The PDK used here is ASAP7 with modified .lib files: the timing, capacitance and power values were changed, while the .lef, .gds and wire RC files are unchanged. All results below are for the modified .lib, and differ from what the original PDK gives.

`config.mk`:
```
export PLATFORM = asap7
export DESIGN_NAME = fft_serializer_flat
export DESIGN_NICKNAME = d
export VERILOG_FILES = /design/src/rtl/fft_serializer_if.sv /design/src/rtl/fft_serializer.sv /design/src/flat_wrapper.sv
export SDC_FILE = /design/constraint.sdc
export NUM_CORES = 1
export LEC_CHECK = 0
export ABC_CLOCK_PERIOD_IN_PS = 377
export BUFFER_PORTS_ARGS = -buffer_cell BUFx2_ASAP7_75t_R
export CAP_MARGIN = 20
export CORE_MARGIN = 1
export CORE_UTILIZATION = 50
export CORNER = WC
export DETAILED_ROUTE_END_ITERATION = 8
export PLACE_DENSITY = 0.71
export SETUP_SLACK_MARGIN = 50.0
export SLEW_MARGIN = 20
export SYNTH_ARGS = -nofsm -noshare
export SYNTH_HDL_FRONTEND = slang
export SYNTH_SLANG_ARGS = --single-unit
export WC_NLDM_LIB_FILES = /design/modified/asap7sc7p5t_AO_RVT_SS_nldm_211120.lib /design/modified/asap7sc7p5t_INVBUF_RVT_SS_nldm_220122.lib /design/modified/asap7sc7p5t_OA_RVT_SS_nldm_211120.lib /design/modified/asap7sc7p5t_SIMPLE_RVT_SS_nldm_211120.lib /design/modified/asap7sc7p5t_SEQ_RVT_SS_nldm_220123.lib
```
`constraint.sdc`:
```
# times in ps, capacitances in fF
create_clock -name clk -period 377 [get_ports clk]
set_input_delay 56.55 -clock clk [delete_from_list [all_inputs] [get_ports clk]]
set_output_delay 56.55 -clock clk [all_outputs]
set_load 5 [all_outputs]
```
`src/rtl/fft_serializer_if.sv`:
```
// fft_serializer_if: frame-in / sample-out handshake bundle for fft_serializer
interface fft_serializer_if #(
  parameter int DATA_W   = 8,
  parameter int LOG2_PTS = 3
);
  localparam int PTS = 1 << LOG2_PTS;
  logic                  in_valid;
  logic                  in_ready;
  logic [PTS*DATA_W-1:0] in_data;
  logic                  in_bitrev;
  logic                  out_valid;
  logic                  out_ready;
  logic [DATA_W-1:0]     out_data;
  logic [LOG2_PTS-1:0]   out_index;
  logic                  out_last;
  modport master (
    output in_valid, in_data, in_bitrev, out_ready,
    input  in_ready, out_valid, out_data, out_index, out_last
  );
  modport slave (
    input  in_valid, in_data, in_bitrev, out_ready,
    output in_ready, out_valid, out_data, out_index, out_last
  );
endinterface

```
`src/rtl/fft_serializer.sv`:
```
// fft_serializer: parallel frame to serial samples, natural or bit-reversed order, with one-frame skid buffer
module fft_serializer #(
  parameter int DATA_W   = 8,
  parameter int LOG2_PTS = 3
) (
  input logic clk,
  input logic rst,
  fft_serializer_if.slave bus
);
  localparam int PTS = 1 << LOG2_PTS;
  logic [PTS-1:0][DATA_W-1:0] a_q, a_d, p_q, p_d;
  logic a_mode_q, a_mode_d, p_mode_q, p_mode_d;
  logic act_q, act_d, pend_q, pend_d;
  logic [LOG2_PTS-1:0] cnt_q, cnt_d, rev;
  logic accept, beat, last;
  assign accept = bus.in_valid & !pend_q;
  assign beat = act_q & bus.out_ready;
  assign last = act_q & (cnt_q == LOG2_PTS'(PTS - 1));
  assign bus.in_ready = !pend_q;
  assign bus.out_valid = act_q;
  assign bus.out_last = last;
  assign bus.out_index = a_mode_q ? rev : cnt_q;
  assign bus.out_data = a_q[bus.out_index];
  // mirror the beat counter for bit-reversed readout
  always_comb begin
    rev = '0;
    for (int i = 0; i < LOG2_PTS; i++) rev[i] = cnt_q[LOG2_PTS-1-i];
  end
  // load A from input or P at frame boundaries, park an early frame in P
  always_comb begin
    a_d = a_q;
    a_mode_d = a_mode_q;
    p_d = p_q;
    p_mode_d = p_mode_q;
    act_d = act_q;
    pend_d = pend_q;
    cnt_d = beat ? cnt_q + 1'b1 : cnt_q;
    if (!act_q) begin
      if (accept) begin
        a_d = bus.in_data;
        a_mode_d = bus.in_bitrev;
        cnt_d = '0;
        act_d = 1'b1;
      end
    end else if (beat && last) begin
      cnt_d = '0;
      if (pend_q) begin
        a_d = p_q;
        a_mode_d = p_mode_q;
        pend_d = 1'b0;
      end else if (accept) begin
        a_d = bus.in_data;
        a_mode_d = bus.in_bitrev;
      end else begin
        act_d = 1'b0;
      end
    end else if (accept) begin
      p_d = bus.in_data;
      p_mode_d = bus.in_bitrev;
      pend_d = 1'b1;
    end
  end
  // state registers; reset discards both buffers
  always_ff @(posedge clk) begin
    if (rst) begin
      a_q <= '0;
      a_mode_q <= 1'b0;
      p_q <= '0;
      p_mode_q <= 1'b0;
      act_q <= 1'b0;
      pend_q <= 1'b0;
      cnt_q <= '0;
    end else begin
      a_q <= a_d;
      a_mode_q <= a_mode_d;
      p_q <= p_d;
      p_mode_q <= p_mode_d;
      act_q <= act_d;
      pend_q <= pend_d;
      cnt_q <= cnt_d;
    end
  end
endmodule

```
`src/flat_wrapper.sv`:
```
// flat-port wrapper written by rule: the top's interface ports become plain ports
module fft_serializer_flat 
#(
  parameter int DATA_W   = 8,
  parameter int LOG2_PTS = 3
)
  (clk, rst, bus_in_valid, bus_in_data, bus_in_bitrev, bus_out_ready, bus_in_ready, bus_out_valid, bus_out_data, bus_out_index, bus_out_last);
  fft_serializer_if #(.DATA_W(DATA_W), .LOG2_PTS(LOG2_PTS)) bus_i ();
  input logic clk;
  input logic rst;
  input wire logic [$bits(bus_i.in_valid)-1:0] bus_in_valid;
  input wire logic [$bits(bus_i.in_data)-1:0] bus_in_data;
  input wire logic [$bits(bus_i.in_bitrev)-1:0] bus_in_bitrev;
  input wire logic [$bits(bus_i.out_ready)-1:0] bus_out_ready;
  output wire logic [$bits(bus_i.in_ready)-1:0] bus_in_ready;
  output wire logic [$bits(bus_i.out_valid)-1:0] bus_out_valid;
  output wire logic [$bits(bus_i.out_data)-1:0] bus_out_data;
  output wire logic [$bits(bus_i.out_index)-1:0] bus_out_index;
  output wire logic [$bits(bus_i.out_last)-1:0] bus_out_last;
  assign bus_i.in_valid = bus_in_valid;
  assign bus_i.in_data = bus_in_data;
  assign bus_i.in_bitrev = bus_in_bitrev;
  assign bus_i.out_ready = bus_out_ready;
  assign bus_in_ready = bus_i.in_ready;
  assign bus_out_valid = bus_i.out_valid;
  assign bus_out_data = bus_i.out_data;
  assign bus_out_index = bus_i.out_index;
  assign bus_out_last = bus_i.out_last;
  fft_serializer #(.DATA_W(DATA_W), .LOG2_PTS(LOG2_PTS)) u_core (.clk(clk), .rst(rst), .bus(bus_i));
endmodule
```
`asap7_excerpts/config.mk`:
```
# Some lines of asap7/config.mk
# A value set with ?= is a default, which the design's own settings replace.
export DONT_USE_CELLS          = *x1p*_ASAP7* *xp*_ASAP7*
export DONT_USE_CELLS          += SDF* ICG*
export IO_PLACER_H             ?= M4
export IO_PLACER_V             ?= M5
export MIN_ROUTING_LAYER       ?= M2
export MIN_CLK_ROUTING_LAYER   ?= M4
export MAX_ROUTING_LAYER       ?= M7
```
`asap7_excerpts/tech.lef`:
```
# Some lines of asap7/lef/asap7_tech_1x_201209.lef
LAYER M2
  TYPE ROUTING ;
  DIRECTION HORIZONTAL ;
  WIDTH 0.018 ;
  PITCH 0.045 0.036 ;
END M2
LAYER M3
  TYPE ROUTING ;
  DIRECTION VERTICAL ;
  PITCH 0.036 ;
  WIDTH 0.018 ;
END M3
LAYER M4
  TYPE ROUTING ;
  DIRECTION HORIZONTAL ;
  PITCH 0.048 ;
  WIDTH 0.024 ;
END M4
LAYER M5
  TYPE ROUTING ;
  DIRECTION VERTICAL ;
  PITCH 0.048 ;
  WIDTH 0.024 ;
END M5
LAYER M6
  TYPE ROUTING ;
  DIRECTION HORIZONTAL ;
  PITCH 0.064 ;
  WIDTH 0.032 ;
END M6
LAYER M7
  TYPE ROUTING ;
  DIRECTION VERTICAL ;
  PITCH 0.064 ;
  WIDTH 0.032 ;
  TYPE ROUTING ;
  DIRECTION VERTICAL ;
END M7
# Some lines of asap7/lef/asap7sc7p5t_28_R_1x_220121a.lef
SITE asap7sc7p5t
  CLASS CORE ;
  SIZE 0.054 BY 0.270 ;
END asap7sc7p5t
```
`asap7_excerpts/setRC.tcl`:
```
# Some lines of asap7/setRC.tcl
# Resistance in kohm and capacitance in fF, per um of wire. Final timing uses extracted values instead.
set_layer_rc -layer M2 -resistance 4.62311E-02 -capacitance 1.84542E-01
set_layer_rc -layer M3 -resistance 3.63251E-02 -capacitance 1.53955E-01
set_layer_rc -layer M4 -resistance 2.03083E-02 -capacitance 1.89434E-01
set_layer_rc -layer M5 -resistance 1.93005E-02 -capacitance 1.71593E-01
set_layer_rc -layer M6 -resistance 1.18619E-02 -capacitance 1.76146E-01
set_layer_rc -layer M7 -resistance 1.25311E-02 -capacitance 1.47030E-01
set_wire_rc -signal -resistance 3.23151E-02 -capacitance 1.73323E-01
set_wire_rc -clock -resistance 5.13971E-02 -capacitance 1.44549E-01
```
`asap7_excerpts/modified/cells.lib`:
```
/* modified .lib: these are not the original PDK's values */
/* Excerpt of the modified library that the flow read. It holds, for a selection of cell families,
   the type with the most instances after synthesis of run 1. It also covers part of the worst setup
   path after layout of run 1. Delay tables are given for some arcs of that path, cut to the rows
   and columns near its slews and loads. Of an arc's conditions, only those that set its delay on
   the path are kept. Further tables are examples, with their first few index points only. Units and
   nominal conditions, the same in each file, are given once. Other cells, attributes and tables are
   omitted. */
/* /design/modified/asap7sc7p5t_AO_RVT_SS_nldm_211120.lib (modified) */
library (asap7sc7p5t_AO_RVT_SS_nldm_211120) {
  delay_model : table_lookup;
  capacitive_load_unit (1,ff);
  leakage_power_unit : "1pW";
  time_unit : "1ps";
  voltage_unit : "1V";
  nom_voltage : 0.63;
  lu_table_template (delay_template_7x7_x1) {
    variable_1 : input_net_transition;
    variable_2 : total_output_net_capacitance;
  }
  cell (AO21x1_ASAP7_75t_R) {
    area : 0.08748;
    leakage_power () {
      value : 2616.73;
    }
    pin (Y) {
      direction : output;
      function : "(A1 * A2) + (B)";
      max_capacitance : 46.08;
      timing () {
        related_pin : "B";
        timing_sense : positive_unate;
        timing_type : combinational;
        when : "(!A1 * A2)";
        cell_fall (delay_template_7x7_x1) {
          index_1 ("20, 40");
          index_2 ("1.44, 2.88");
          values ( \
            "32.8131, 39.3981", \
            "36.7216, 43.3277" \
          );
        }
      }
    }
    pin (A1) {
      direction : input;
      capacitance : 0.555666;
    }
    pin (A2) {
      direction : input;
      capacitance : 0.570512;
    }
    pin (B) {
      direction : input;
      capacitance : 0.571472;
    }
  }
}
/* /design/modified/asap7sc7p5t_INVBUF_RVT_SS_nldm_220122.lib (modified) */
library (asap7sc7p5t_INVBUF_RVT_SS_nldm_211120) {
  lu_table_template (delay_template_7x7_x1) {
    variable_1 : input_net_transition;
    variable_2 : total_output_net_capacitance;
  }
  cell (BUFx2_ASAP7_75t_R) {
    area : 0.0729;
    leakage_power () {
      value : 2904.29;
    }
    pin (Y) {
      direction : output;
      function : "A";
      max_capacitance : 92.16;
    }
    pin (A) {
      direction : input;
      capacitance : 0.58754;
    }
  }
  cell (BUFx6f_ASAP7_75t_R) {
    area : 0.1458;
    pin (Y) {
      direction : output;
      function : "A";
      max_capacitance : 184.32;
      timing () {
        related_pin : "A";
        timing_sense : positive_unate;
        timing_type : combinational;
        cell_fall (delay_template_7x7_x1) {
          index_1 ("10, 20, 40, 80");
          index_2 ("5.76, 11.52");
          values ( \
            "19.1909, 22.932", \
            "21.569, 25.3515", \
            "26.1945, 29.9572", \
            "33.1545, 37.1417" \
          );
        }
      }
    }
    pin (A) {
      direction : input;
      capacitance : 1.29832;
    }
  }
  cell (INVx1_ASAP7_75t_R) {
    area : 0.04374;
    leakage_power () {
      value : 1371.89;
    }
    pin (Y) {
      direction : output;
      function : "!A";
      max_capacitance : 46.08;
      timing () {
        related_pin : "A";
        timing_sense : negative_unate;
        timing_type : combinational;
        cell_rise (delay_template_7x7_x1) {
          index_1 ("5, 10");
          index_2 ("0.72, 1.44, 2.88");
          values ( \
            "5.66354, 8.33528, 13.6109", \
            "6.67213, 9.36231, 14.6439" \
          );
        }
      }
    }
    pin (A) {
      direction : input;
      capacitance : 0.515102;
    }
  }
}
/* /design/modified/asap7sc7p5t_OA_RVT_SS_nldm_211120.lib (modified) */
library (asap7sc7p5t_OA_RVT_SS_nldm_211120) {
  lu_table_template (delay_template_7x7_x1) {
    variable_1 : input_net_transition;
    variable_2 : total_output_net_capacitance;
  }
  power_lut_template (power_template_7x7_x1) {
    variable_1 : input_transition_time;
    variable_2 : total_output_net_capacitance;
  }
  cell (OA211x2_ASAP7_75t_R) {
    area : 0.11664;
    leakage_power () {
      value : 4489.44;
    }
    pin (Y) {
      direction : output;
      function : "(A1 * B * C) + (A2 * B * C)";
      max_capacitance : 92.16;
      internal_power () {
        related_pin : "C";
        when : "(!A1 * A2 * B)";
        rise_power (power_template_7x7_x1) {
          index_1 ("5, 10, 20");
          index_2 ("1.44, 2.88, 5.76");
          values ( \
            "0.122573, 0.125786, 0.130353", \
            "0.121997, 0.125219, 0.129828", \
            "0.120982, 0.12446, 0.129004" \
          );
        }
      }
    }
    pin (A1) {
      direction : input;
      capacitance : 0.515871;
    }
    pin (A2) {
      direction : input;
      capacitance : 0.548799;
    }
    pin (B) {
      direction : input;
      capacitance : 0.416034;
    }
    pin (C) {
      direction : input;
      capacitance : 0.427678;
    }
  }
  cell (OA21x2_ASAP7_75t_R) {
    area : 0.10206;
    pin (Y) {
      direction : output;
      function : "(A1 * B) + (A2 * B)";
      max_capacitance : 92.16;
      timing () {
        related_pin : "A1";
        timing_sense : positive_unate;
        timing_type : combinational;
        cell_fall (delay_template_7x7_x1) {
          index_1 ("20, 40, 80");
          index_2 ("1.44, 2.88, 5.76");
          values ( \
            "44.2753, 50.1666, 59.8006", \
            "49.5437, 55.3961, 65.0382", \
            "58.0974, 64.2817, 74.1277" \
          );
        }
      }
    }
    pin (A1) {
      direction : input;
      capacitance : 0.584826;
    }
    pin (A2) {
      direction : input;
      capacitance : 0.618933;
    }
    pin (B) {
      direction : input;
      capacitance : 0.606033;
    }
  }
}
/* /design/modified/asap7sc7p5t_SIMPLE_RVT_SS_nldm_211120.lib (modified) */
library (asap7sc7p5t_SIMPLE_RVT_SS_nldm_211120) {
  lu_table_template (delay_template_7x7_x1) {
    variable_1 : input_net_transition;
    variable_2 : total_output_net_capacitance;
  }
  power_lut_template (power_template_7x7_x1) {
    variable_1 : input_transition_time;
    variable_2 : total_output_net_capacitance;
  }
  cell (AND2x2_ASAP7_75t_R) {
    area : 0.08748;
    pin (Y) {
      direction : output;
      function : "(A * B)";
      max_capacitance : 92.16;
      timing () {
        related_pin : "A";
        timing_sense : positive_unate;
        timing_type : combinational;
        cell_fall (delay_template_7x7_x1) {
          index_1 ("40, 80");
          index_2 ("1.44, 2.88");
          values ( \
            "25.81, 28.6976", \
            "33.2085, 36.2394" \
          );
        }
      }
    }
    pin (A) {
      direction : input;
      capacitance : 0.483296;
    }
    pin (B) {
      direction : input;
      capacitance : 0.529619;
    }
  }
  cell (AND3x1_ASAP7_75t_R) {
    area : 0.08748;
    leakage_power () {
      value : 2035.53;
    }
    pin (Y) {
      direction : output;
      function : "(A * B * C)";
      max_capacitance : 46.08;
    }
    pin (A) {
      direction : input;
      capacitance : 0.592561;
    }
    pin (B) {
      direction : input;
      capacitance : 0.552024;
    }
    pin (C) {
      direction : input;
      capacitance : 0.55117;
    }
  }
  cell (NAND2x1_ASAP7_75t_R) {
    area : 0.08748;
    leakage_power () {
      value : 1244.28;
    }
    pin (Y) {
      direction : output;
      function : "(!A) + (!B)";
      max_capacitance : 46.08;
      timing () {
        related_pin : "A";
        timing_sense : negative_unate;
        timing_type : combinational;
        cell_rise (delay_template_7x7_x1) {
          index_1 ("5, 10");
          index_2 ("0.72, 1.44");
          values ( \
            "15.2472, 20.0818", \
            "16.9219, 21.7981" \
          );
        }
      }
      internal_power () {
        related_pin : "B";
        rise_power (power_template_7x7_x1) {
          index_1 ("5, 10, 20");
          index_2 ("0.72, 1.44, 2.88");
          values ( \
            "0.173414, 0.178838, 0.182784", \
            "0.166292, 0.173084, 0.177788", \
            "0.160761, 0.164425, 0.171283" \
          );
        }
      }
    }
    pin (A) {
      direction : input;
      capacitance : 1.13763;
    }
    pin (B) {
      direction : input;
      capacitance : 1.13707;
    }
  }
  cell (NOR2x1_ASAP7_75t_R) {
    area : 0.08748;
    leakage_power () {
      value : 1771.81;
    }
    pin (Y) {
      direction : output;
      function : "(!A * !B)";
      max_capacitance : 46.08;
      timing () {
        related_pin : "A";
        timing_sense : negative_unate;
        timing_type : combinational;
        cell_rise (delay_template_7x7_x1) {
          index_1 ("5, 10");
          index_2 ("0.72, 1.44, 2.88");
          values ( \
            "8.08793, 10.785, 16.1202", \
            "9.03454, 11.7516, 17.1088" \
          );
        }
      }
    }
    pin (A) {
      direction : input;
      capacitance : 0.799174;
    }
    pin (B) {
      direction : input;
      capacitance : 0.812306;
    }
  }
  cell (OR3x1_ASAP7_75t_R) {
    area : 0.08748;
    leakage_power () {
      value : 1418.05;
    }
    pin (Y) {
      direction : output;
      function : "(A) + (B) + (C)";
      max_capacitance : 46.08;
      timing () {
        related_pin : "A";
        timing_sense : positive_unate;
        timing_type : combinational;
        cell_rise (delay_template_7x7_x1) {
          index_1 ("5, 10, 20");
          index_2 ("0.72, 1.44, 2.88");
          values ( \
            "17.5182, 21.9562, 30.4603", \
            "19.1064, 23.5662, 32.1104", \
            "22.2735, 26.7097, 35.1568" \
          );
        }
      }
    }
    pin (A) {
      direction : input;
      capacitance : 0.554671;
    }
    pin (B) {
      direction : input;
      capacitance : 0.516012;
    }
    pin (C) {
      direction : input;
      capacitance : 0.516538;
    }
  }
  cell (XOR2x2_ASAP7_75t_R) {
    area : 0.16038;
    leakage_power () {
      value : 3686.51;
    }
    pin (Y) {
      direction : output;
      function : "(A * !B) + (!A * B)";
      max_capacitance : 92.16;
      timing () {
        related_pin : "A";
        timing_sense : positive_unate;
        timing_type : combinational;
        when : "!B";
        cell_rise (delay_template_7x7_x1) {
          index_1 ("5, 10, 20");
          index_2 ("1.44, 2.88, 5.76");
          values ( \
            "34.6644, 41.0715, 52.111", \
            "36.1929, 42.5863, 53.618", \
            "38.8259, 45.2192, 56.2331" \
          );
        }
      }
    }
    pin (A) {
      direction : input;
      capacitance : 0.779475;
    }
    pin (B) {
      direction : input;
      capacitance : 0.829064;
    }
  }
}
/* /design/modified/asap7sc7p5t_SEQ_RVT_SS_nldm_220123.lib (modified) */
library (asap7sc7p5t_SEQ_RVT_SS_nldm_220123) {
  lu_table_template (delay_template_7x7) {
    variable_1 : input_net_transition;
    variable_2 : total_output_net_capacitance;
  }
  power_lut_template (passive_power_template_7x1) {
    variable_1 : input_transition_time;
  }
  cell (DFFHQNx1_ASAP7_75t_R) {
    area : 0.2916;
    leakage_power () {
      value : 3557.51;
    }
    pin (QN) {
      direction : output;
      function : "IQN";
      max_capacitance : 46.08;
      timing () {
        related_pin : "CLK";
        timing_sense : non_unate;
        timing_type : rising_edge;
        cell_fall (delay_template_7x7) {
          index_1 ("5, 10, 20, 40");
          index_2 ("1.44, 2.88");
          values ( \
            "61.8012, 72.2635", \
            "63.2481, 73.7209", \
            "66.1431, 76.6083", \
            "71.6052, 82.0728" \
          );
        }
      }
    }
    pin (CLK) {
      direction : input;
      capacitance : 0.442172;
      internal_power () {
        when : "(!D * !QN)";
        fall_power (passive_power_template_7x1) {
          index_1 ("5, 10, 20");
          values ( \
            "0.365555, 0.363851, 0.360533" \
          );
        }
      }
    }
    pin (D) {
      direction : input;
      capacitance : 0.519479;
    }
    ff (IQN,IQNN) {
      clocked_on : "CLK";
      next_state : "!D";
    }
  }
}
```
Results with the modified .lib:
# == The excerpt's cells in the synthesized netlist of run 1 ==
# synth_cells_by_type
lib_cell,n,area_um2
DFFHQNx1,135,39.366
OA211x2,91,10.614
NAND2x1,90,7.873
BUFx2,83,6.051
AO21x1,77,6.736
AND3x1,65,5.686
INVx1,64,2.799
NOR2x1,37,3.237
OR3x1,11,0.962
OA21x2,9,0.919
AND2x2,3,0.262
XOR2x2,1,0.160
BUFx6f,1,0.146
types not in the excerpt (10),165,23.284
all cells,832,108.096

# == Cell delays on the worst setup path of the routed design of run 1 ==
# With extracted wires. A load is pins plus wire; the timer also models wire resistance, so a delay can differ from the table's value at that load.
# layout_path_start
path_type,reg2out
launch_clk_at_ps,82.4
# layout_path_arcs
lib_cell,pins,edges,input_wire_delay_ps,input_slew_ps,output_load_fF,cell_delay_ps,out_arrival_ps
DFFHQNx1,CLK -> QN,rise -> fall,0.0,14.6,2.39,71.4,153.8
AND2x2,A -> Y,fall -> fall,0.1,40.6,0.72,24.5,178.4
AO21x2,B -> Y,fall -> fall,0.1,7.5,3.51,38.4,216.9
BUFx6f,A -> Y,fall -> fall,0.1,23.7,8.52,23.4,240.3
OA211x2,B -> Y,fall -> fall,2.3,17.3,1.00,60.8,303.4
AO21x1,B -> Y,fall -> fall,0.1,24.2,1.96,35.8,339.4
OA21x2,A1 -> Y,fall -> fall,0.4,23.3,1.02,43.4,383.3
BUFx3,A -> Y,fall -> fall,0.1,17.2,5.16,24.5,407.9
# layout_path_end
arrival_time_ps,408.3
t_required_ps,320.5
path_slack_ps,-87.9

Results with the modified .lib:
==> impl_results.md, run 1 <==
* Final min period at about 460 ps
* Area Overhead vs Synth at 22.3%
* Hold-critical path depth at 2
* Vias in the first global route at about 7,800
* RSZ-0062 raised after global routing: true
* Register bit total from synthesis at around 140
* CTS tree: built
* Nets@finish at just over 1,000
* Final cycle utilization of the critical path at 123%
* Slew Viols, Final at 0
* Ports at a little over 80
* Critical R2R Capture: u_core.p_q[33]
* Synth top area share at 36.4%
* Cell variety after synth at 23
* Psw at approximately 0.29 mW
* Post-synth top cells: 135 x DFFHQNx1, 91 x OA211x2, 90 x NAND2x1, 83 x BUFx2, 77 x AO21x1
* Hold Buf Count CTS at 0
* Final setup viols at between 100 and 150
* Async set-reset flop share out of synthesis at 0%
* Layout cell share with drive strength beyond 1 at between 30% and 40%
* Clk Tree Root Cell: BUFx4
* Hold Crit Start: bus_in_data[20]
* Row cnt at 54
* Hold slack final at between 20 and 30 ps
* Max cap viols at 0
* DR vias/cell at approximately 8.2
* GRT Overall Usage at between 10% and 20%
* Synth area leader: DFFHQNx1
* Die area at ~280 um^2
* CP delay by family, top: compound AO/OA/AOI/OAI gates
* Synth top area cells: DFFHQNx1 36%, AOI211x1 11%, OA211x2 9.8%
* Drt initial violations at approximately 210
* CTS max path bufs at 2
* Slowest stage cell, crit path: DFFHQNx1
* Standby leakage power at ~2500 nW
* Worst-path clk slew at between 15 and 20 ps
* VDD IR max at roughly 3500 uV
* Setup Skew at ~6.3 ps
* First-pass iteration count of the detailed router at 4
* Fmax achieved at approximately 2200 MHz
* WL/cell at 2.47 um
* Total CTS buffers at 17
* Die height at 16.7 um
* Sequential power share at approximately a third
* Final worst slack at -87.9 ps
* Filler cells at a little over 1,000
* Grt total ovfl at 0
* H-tree depth at 4
* Rel. slew slack at 44.5%
* Startpoint Class: flop
* Worst-path cell chain: AND2x2, AO21x2, BUFx6f, OA211x2, AO21x1, OA21x2, BUFx3
* Critical Path RT at around 320 ps
* Core area at approximately 210 um^2
* Via Count at about 8,700
* Sequential-to-total area share from yosys stat at between 30% and 40%
* Int Pwr at approximately 0.75 mW
* Endpoints failing hold at 0
* HP Class: primary input to flop
* # diodes at 0
* Worst Reg-to-Reg Cells at 11
* Worst Path Buf+Inv at 2
* Total chip power at approximately 1.0 mW
* Mapped Nets at between 900 and 1,000
* Pin count of the biggest net entering global routing at 68
* Least-Margin Pin Slew at around 180 ps
* Die Wd at 16.7 um
* Worst reg2reg setup slack at -23 ps
* Global-route wire length before repair at ~4000 um
* FF-to-FF Start: u_core.cnt_q[1]
* Hpwl dp at 1510 um
* Switching Share at between 20 and 30%
* Pwr Density at a little under 8000 nW/um^2
* Kind of critical path: flop to output port
* CP peak stage delay at ~71 ps
* Most common cell in the netlist: DFFHQNx1
* Syn Std Cell Area at between 100 and 150 um^2
* Ys Warns at 1
* Post-synth top flop: DFFHQNx1
* Comb power frac at 24.8%
* Final Routed Wirelength at roughly 2600 um
* Endpoint class of the critical path: output port
* Hold endpoint: u_core.p_q[20]
* Average size of a mapped cell at 0.130 um^2
* Clk pwr share at roughly 43%
* Routability cong. at 0.569
* Failing checks: negative setup slack
* Mapped Cells at roughly 830
* Critical path arrival at a little over 400 ps
* Status: complete, but fails checks
* Clock sink total at between 100 and 150
* Starting Density at 50.7%
* Port bufs at 82
* Crit path max fanout at 13
* Clock insertion delay at the later pin of the skew report at about 84 ps
* Antenna viol nets, final at 0
* DRC violations left at 0
area by class of cell:
cell class / count / area [um^2] / area share (%)
Clock inverter: 7 / 1.09 / 0.827
Clock buffer: 25 / 5.09 / 3.85
Sequential cell: 135 / 39.4 / 29.8
Timing Repair Buffer: 181 / 21.1 / 16.0
Tap cell: 108 / 3.15 / 2.38
Multi-Input combinational cell: 538 / 59.4 / 44.9
Inverter: 65 / 2.97 / 2.25
placed cells by master (no fill, tap or decap), types with 4 or more instances in the layout:
master,netlist,layout
NAND2x1,90,68
BUFx6f,1,30
AND3x1,65,65
BUFx8,0,6
BUFx3,6,28
INVx1,64,60
AOI211x1,65,65
NOR2x1,37,37
NAND2x2,0,22
DFFHQNx1,135,135
OA211x2,91,91
BUFx2,83,94
AO21x1,77,75
OAI21x1,9,9
INVx4,0,4
AO32x1,66,66
OR3x1,11,11
BUFx10,0,19
OA21x2,9,9
BUFx16f,0,4
OR2x2,8,8
BUFx12f,4,19
state kept, by name, summed over array words and instances (netlist names):
signal / flops
u_core.a_mode_q: 1
u_core.a_q: 64
u_core.p_q: 64
u_core.pend_q: 1
u_core.p_mode_q: 1
u_core.bus.out_valid: 1
u_core.cnt_q: 3
layer usage:
layer  routed length [um]  up-vias  global-route usage [%]  part of all wire, %
M7                      0        -                       0                    0
M6                      0        0                       0                    0
M5                     72        0                    2.72                  2.8
M4                    276       73                    2.88                   11
M3                   1310      593                    22.1                   50
M2                    950     4742                    26.0                   36
M1                      -     3249                       -                    -
worst max-delay path by stage:
stage / startpoint / to / slack, ps / cells past startpoint
3_3_place_gp: u_core.cnt_q[1] / u_core.a_q[50] / -6 / 7
4_1_cts: u_core.a_mode_q / bus_out_data[0] / -88 / 7
6_report: u_core.a_mode_q / bus_out_data[3] / -88 / 7
5_1_grt: u_core.a_mode_q / bus_out_data[2] / -96 / 7
2_1_floorplan: u_core.cnt_q[0] / bus_out_data[6] / 15 / 8
3_5_place_dp: u_core.cnt_q[1] / u_core.a_q[42] / -9 / 7
worst register-to-register path, stage delays in order, from the launching register on:
cell      delay, ps
DFFHQNx1         67
BUFx3            24
BUFx6f           20
BUFx6f           17
OR4x1            60
BUFx3            26
NAND3x2          30
BUFx3            28
BUFx6f           17
BUFx12f          17
NAND2x2          26
OA211x2          59
through the flow:
stage | TNS (ps) | area, um^2 | instances | setup slack (ps) | utilization, %
2_1_floorplan | 0 | 108 | 832 | 14.7 | -
3_3_place_gp | -186 | 114 | 966 | -6.06 | 53.3
3_5_place_dp | -282 | 114 | 966 | -8.93 | 53.3
4_1_cts | -721 | 128 | 1043 | -87.9 | 60.2
5_1_grt | -2454 | 132 | 1059 | -96.4 | 62.0
6_report | -1586 | 132 | 1059 | -87.9 | 62.0
cell families (layout without fill, tap and decap cells):
| family | Yosys count | after routing | synth area share [%] |
|---|---|---|---|
| xor+xnor | 1 | 1 | 0.148 |
| simple gates | 218 | 218 | 17.9 |
| flops | 135 | 135 | 36.4 |
| buf+inv | 159 | 278 | 9.83 |
| compound gates | 319 | 319 | 35.7 |
repair_timing:
action                                  CTS  global route
setup buffers                            26            13
resized for setup                       104            49
pin swaps                                53            55
cloned                                   19             3
endpoints found under the setup margin  144           146
power by group through the flow:
| stage | Sequential [mW] | Combinational [mW] | Clock, mW |
|---|---|---|---|
| after floorplan | 0.335 | 0.171 | 0 |
| after global placement | 0.339 | 0.203 | 0 |
| after detailed placement | 0.339 | 0.204 | 0 |
| after CTS | 0.334 | 0.242 | 0.450 |
| after global routing | 0.336 | 0.268 | 0.461 |
| final | 0.335 | 0.258 | 0.449 |
Power figures use the tool's default switching activity.
==> run 2: changes to the inputs <==
ABC_AREA = 1   (was not set)
PLACE_DENSITY = 0.7   (was 0.71)
Results with the modified .lib:
==> impl_results.md, run 2 <==
* Status: complete, no violations
* Antenna viol nets, final at 0
* Hpwl dp at 1800 um
* Post-synth top cells: 387 x NOR2x1, 274 x INVx1, 164 x NOR3x1, 135 x DFFHQNx1, 101 x NOR2x2
* Worst-path cell chain: BUFx6f, BUFx12f, NOR2x2, NOR2x1, AND2x2, NOR3x1, NOR2x1, INVx1, BUFx3
* DR vias/cell at slightly below 6
* Most frequent cells in the layout: 380 x NOR2x1, 273 x INVx1, 164 x NOR3x1
* Core area at a little under 300 um^2
* First-pass iteration count of the detailed router at 4
* Row cnt at between 60 and 70
* Total chip power at about 1.1 mW
* Startpoint Class: flop
* Worst slack, placed at around 55 ps
* Via Count at just over 9,000
* RSZ-0062 raised after global routing: true
* Nets@finish at between 1,000 and 1,500
* Standby leakage power at around 2700 nW
* Ports at 83
* Crit path max fanout at 8
* Setup TNS at 0 ps
* Biggest regs: u_core.a_q (64), u_core.p_q (64), u_core.cnt_q (3)
* Global-route wire length before repair at 4210 um
* HP Class: primary input to flop
* Synth area leader: DFFHQNx1
* Synth top area share at 26.4%
* Least-Margin Pin Slew at between 150 and 200 ps
* Max cap viols at 0
* Grt total ovfl at 0
* Synth top area cells: DFFHQNx1 26%, NOR2x1 23%, NOR3x1 18%
* Slew Viols, Final at 0
* CP peak stage delay at ~83 ps
* Clock sink total at between 100 and 150
* Endpoints failing hold at 0
* Syn Std Cell Area at around 150 um^2
* Commonest non-fill, non-tap cell in the layout: NOR2x1
* GRT Overall Usage at ~9%
* Port bufs at 82
* CTS tree: built
* WL/cell at between 1.5 and 2 um
* Endpoint class of the critical path: output port
* Final min period at approximately 360 ps
* DRC violations left at 0
* Hold slack final at roughly 11 ps
* Vias in the first global route at roughly 8,500
* Mapped Nets at approximately 1,400
* Post-synth top flop: DFFHQNx1
* Drt initial violations at between 70 and 80
* Die height at roughly 19 um
* Setup Skew at roughly 6.5 ps
* Fmax achieved at between 2000 and 3000 MHz
* Clk Tree Root Cell: BUFx4
* Final setup viols at 0
* Clock insertion delay at the later pin of the skew report at 85 ps
* CTS max path bufs at 2
* Routability cong. at between 0.5 and 0.6
* VDD IR max at roughly 4000 uV
* Starting Density at about half
* Register bit total from synthesis at 135
* H-tree depth at 4
* Critical Path RT at around 320 ps
* # diodes at 0
* Pin count of the biggest net entering global routing at 67
* Die Wd at around 19 um
* Rel. slew slack at a little under two fifths
* Die area at approximately 370 um^2
* Area Overhead vs Synth at 12.2%
* Mapped Cells at around 1,300
* Pwr Density at ~6400 nW/um^2
* Most frequent CP cell: NOR2x1
* Total CTS buffers at 17
* Final worst slack at ~19 ps
* Sequential-to-total area share from yosys stat at 26.4%
* Final Routed Wirelength at roughly 2600 um
* Kind of critical path: flop to output port
* Average size of a mapped cell at between 0.1 and 0.15 um^2
* Critical path arrival at between 300 and 400 ps
* Slowest stage cell, crit path: DFFHQNx2
* Worst-path clk slew at 17 ps
* Layout cell share with drive strength beyond 1 at between 20% and 30%
* Ys Warns at 1
* Most common cell in the netlist: NOR2x1
* Cell variety after synth at 19
* Filler cells at 1,527
* Async set-reset flop share out of synthesis at 0%
* Final cycle utilization of the critical path at between 90% and 100%
-- run 2: final timing paths --
| check | from | endpoint | slack, ps | cells after the start |
|---|---|---|---|---|
| hold reg to reg | u_core.p_q[1] | u_core.p_q[1] | 66 | 3 |
| hold / removal | bus_in_data[46] | u_core.p_q[46] | 11 | 4 |
| setup / recovery | u_core.cnt_q[1] | bus_out_data[1] | 19 | 9 |
| setup reg to reg | u_core.cnt_q[1] | u_core.a_q[62] | 55 | 8 |
-- run 2: area by class of cell --
| cell class | instances | area (um^2) | area share (%) |
|---|---|---|---|
| Clock buffer | 24 | 4.91 | 2.94 |
| Clock inverter | 8 | 0.962 | 0.576 |
| Inverter | 277 | 12.2 | 7.30 |
| Multi-Input combinational cell | 812 | 89.9 | 53.8 |
| Sequential cell | 135 | 39.4 | 23.6 |
| Tap cell | 126 | 3.67 | 2.20 |
| Timing Repair Buffer | 181 | 16.1 | 9.61 |
-- run 2: per-stage QoR --
stage	util, %	cell area, um^2	cells
6_report	57.0	167	1563
4_1_cts	56.6	166	1561
2_1_floorplan	-	149	1307
3_5_place_dp	52.2	153	1451
3_3_place_gp	52.2	153	1451
5_1_grt	57.0	167	1563
-- run 2: logic make-up (layout without fill, tap and decap cells) --
group                     Yosys count  in the layout  share of synthesized area [%]
and+or+nand+nor                   805            805                           59.5
AOI/OAI and AO/OA                   6              6                          0.509
xor gates and xnor gates            1              1                          0.108
buffers and inverters             360            490                           13.5
DFF                               135            135                           26.4
-- run 2: where the power goes --
group	switching [mW]	internal, mW	total [mW]	leakage, nW
combinational	0.160	0.143	0.305	2140
sequential	0.0197	0.308	0.328	417
clock	0.142	0.297	0.439	180
total	0.322	0.748	1.07	2740
-- run 2: critical path: cells and delay by family (launching register included) --
family / cells / cell delay [ps]
and+or+nand+nor: 5 / 54
buffers and inverters: 4 / 77
DFF: 1 / 83
-- run 2: repair_timing --
action	in CTS	in global routing
endpoints found under the hold margin	65	0
pin swaps	3	11
cloned	4	1
setup buffers	9	0
setup endpoints to repair	12	91
gates resized for setup	42	19
hold buffers	65	0
-- run 2: routing by layer --
layer	up-vias	share of wire, %	track usage (%)	routed length, um
M1	4045	-	-	-
M2	4739	46	22.6	1210
M3	306	46	16.4	1220
M4	57	5.6	2.03	146
M5	0	2.1	2.15	56
M6	0	0	0	0
M7	-	0	0	0
==> run 3: changes to the inputs <==
ABC_CLOCK_PERIOD_IN_PS = 390   (was 377)
SLEW_MARGIN = not set   (was 20)
clock period = 390 ps   (was 377 ps; I/O delays follow)
Results with the modified .lib:
==> impl_results.md, run 3 (synthesized netlist as in run 2, its figures left out) <==
* Clk Tree Root Cell: BUFx4
* Critical Path RT at approximately 330 ps
* Kind of critical path: flop to output port
* Hpwl dp at around 1800 um
* Critical path arrival at around 300 ps
* Pin count of the biggest net entering global routing at 68
* Port bufs at 82
* CP peak stage delay at about 76 ps
* Biggest regs: u_core.a_q (64), u_core.p_q (64), u_core.cnt_q (3)
* Area Overhead vs Synth at 11.4%
* Die Wd at between 15 and 20 um
* Startpoint Class: flop
* Most frequent CP cell: BUFx3
* Final setup viols at 0
* Setup Skew at 6.54 ps
* GRT Overall Usage at under 10%
* Pwr Density at ~6000 nW/um^2
* Global-route wire length before repair at between 4000 and 5000 um
* Row cnt at 63
* HP Class: primary input to flop
* Nets@finish at 1,494
* Crit path max fanout at 8
* DR vias/cell at between 6 and 7
* First-pass iteration count of the detailed router at 2
* Setup TNS at 0 ps
* Standby leakage power at around 2700 nW
* Filler cells at about 1,500
* Grt total ovfl at 0
* Endpoints failing hold at 0
* Ports at between 80 and 90
* CP delay by family, top: buffers and inverters
* Clock insertion delay at the later pin of the skew report at between 80 and 90 ps
* CTS max path bufs at 2
* Clock sink total at 135
* Final instance area at 166 um^2
* Worst-path cell chain: BUFx3, NOR2x2, AOI21x1, BUFx6f, NOR3x1, NOR2x1, INVx1, BUFx3
* Die height at 19.3 um
* Starting Density at between 50% and 60%
* Final worst slack at 22.7 ps
* Reg area at between 30 and 40 um^2
* Slowest stage cell, crit path: DFFHQNx1
* Commonest non-fill, non-tap cell in the layout: NOR2x1
* DRC violations left at 0
* Worst-path clk slew at about 17 ps
* Antenna viol nets, final at 0
* Final Routed Wirelength at around 2700 um
* Multi-input gate area at about 90 um^2
* Core area at 293 um^2
* Final min period at 367 ps
* # diodes at 0
* Worst slack, placed at ~59 ps
* Vias in the first global route at between 9,000 and 10,000
* Least-Margin Pin Slew at between 200 and 250 ps
* Final cycle utilization of the critical path at roughly 94%
* Area after DPL at 153 um^2
* WL/cell at 1.71 um
* Worst Path Buf+Inv at 4
* Endpoint class of the critical path: output port
* Status: complete, no violations
* Max cap viols at 0
* Most frequent cells in the layout: 385 x NOR2x1, 274 x INVx1, 163 x NOR3x1
* Slew Viols, Final at 0
* Via Count at around 9,400
* Routability cong. at roughly 0.55
* CTS tree: built
* Drt initial violations at ~150
* Layout cell share with drive strength beyond 1 at ~28%
* RSZ-0062 raised after global routing: true
* Rel. slew slack at 33.3%
* VDD IR max at ~2800 uV
* Die area at approximately 370 um^2
* H-tree depth at 4
* Fmax achieved at about 2700 MHz
* Total chip power at 0.993 mW
* Total CTS buffers at 17
run 3: cell count changes in the layout (fill, tap and decap cells not counted), sizes merged:
cell,delta
INV,+4
BUF,-3
CKINVDC,-1
run 3: final timing paths:
| check | cells past startpoint | startpoint | slack [ps] | to |
|---|---|---|---|---|
| worst min-delay path | 4 | bus_in_data[41] | 13 | u_core.p_q[41] |
| worst max-delay path | 8 | u_core.a_mode_q | 23 | bus_out_data[2] |
| worst min register to register | 3 | u_core.p_q[19] | 66 | u_core.p_q[19] |
| worst max register to register | 7 | u_core.cnt_q[1] | 66 | u_core.p_q[50] |
run 3: worst min-delay path, stage by stage:
cell and delay, ps:
BUFx2 16, BUFx2 19, NOR3x1 11, NOR3x1 10
run 3: timing repair:
action                     CTS  global route
hold buffers                65             0
pin swaps                    3             1
resized for setup           35            13
setup buffers               12             1
setup endpoints to repair   11            15
hold endpoints to repair    65             0
gates cloned                 3             0
run 3: where the power goes:
part           leakage (nW)  internal [mW]  switching, mW
Sequential              417          0.297         0.0166
Clock                   160          0.240          0.141
Combinational          2130          0.139          0.157
run 3: final cells by class:
type | instances | area share (%)
Clock inverter | 11 | 0.615
Clock buffer | 20 | 2.40
Tap cell | 126 | 2.21
Inverter | 277 | 7.36
Timing Repair Buffer | 182 | 9.59
Sequential cell | 135 | 23.7
Multi-Input combinational cell | 812 | 54.1
run 3: through the flow:
step / instances / utilization (%) / hold slack [ps]
floorplan: 1307 / - / 64.1
global placement: 1451 / 52.2 / 65.2
global route: 1563 / 56.6 / 8.14
detailed placement: 1451 / 52.2 / 65.4
CTS: 1562 / 56.4 / 10.6
finish: 1563 / 56.6 / 13.0
run 3: per-layer routing:
layer  vias up  wire length [um]  global-route usage [%]
M3         330              1270                    17.9
M5           0                73                    2.47
M6           0                 0                       0
M1        4045                 -                       -
M2        4947              1150                    22.2
M7           -                 0                       0
M4          69               173                    2.23
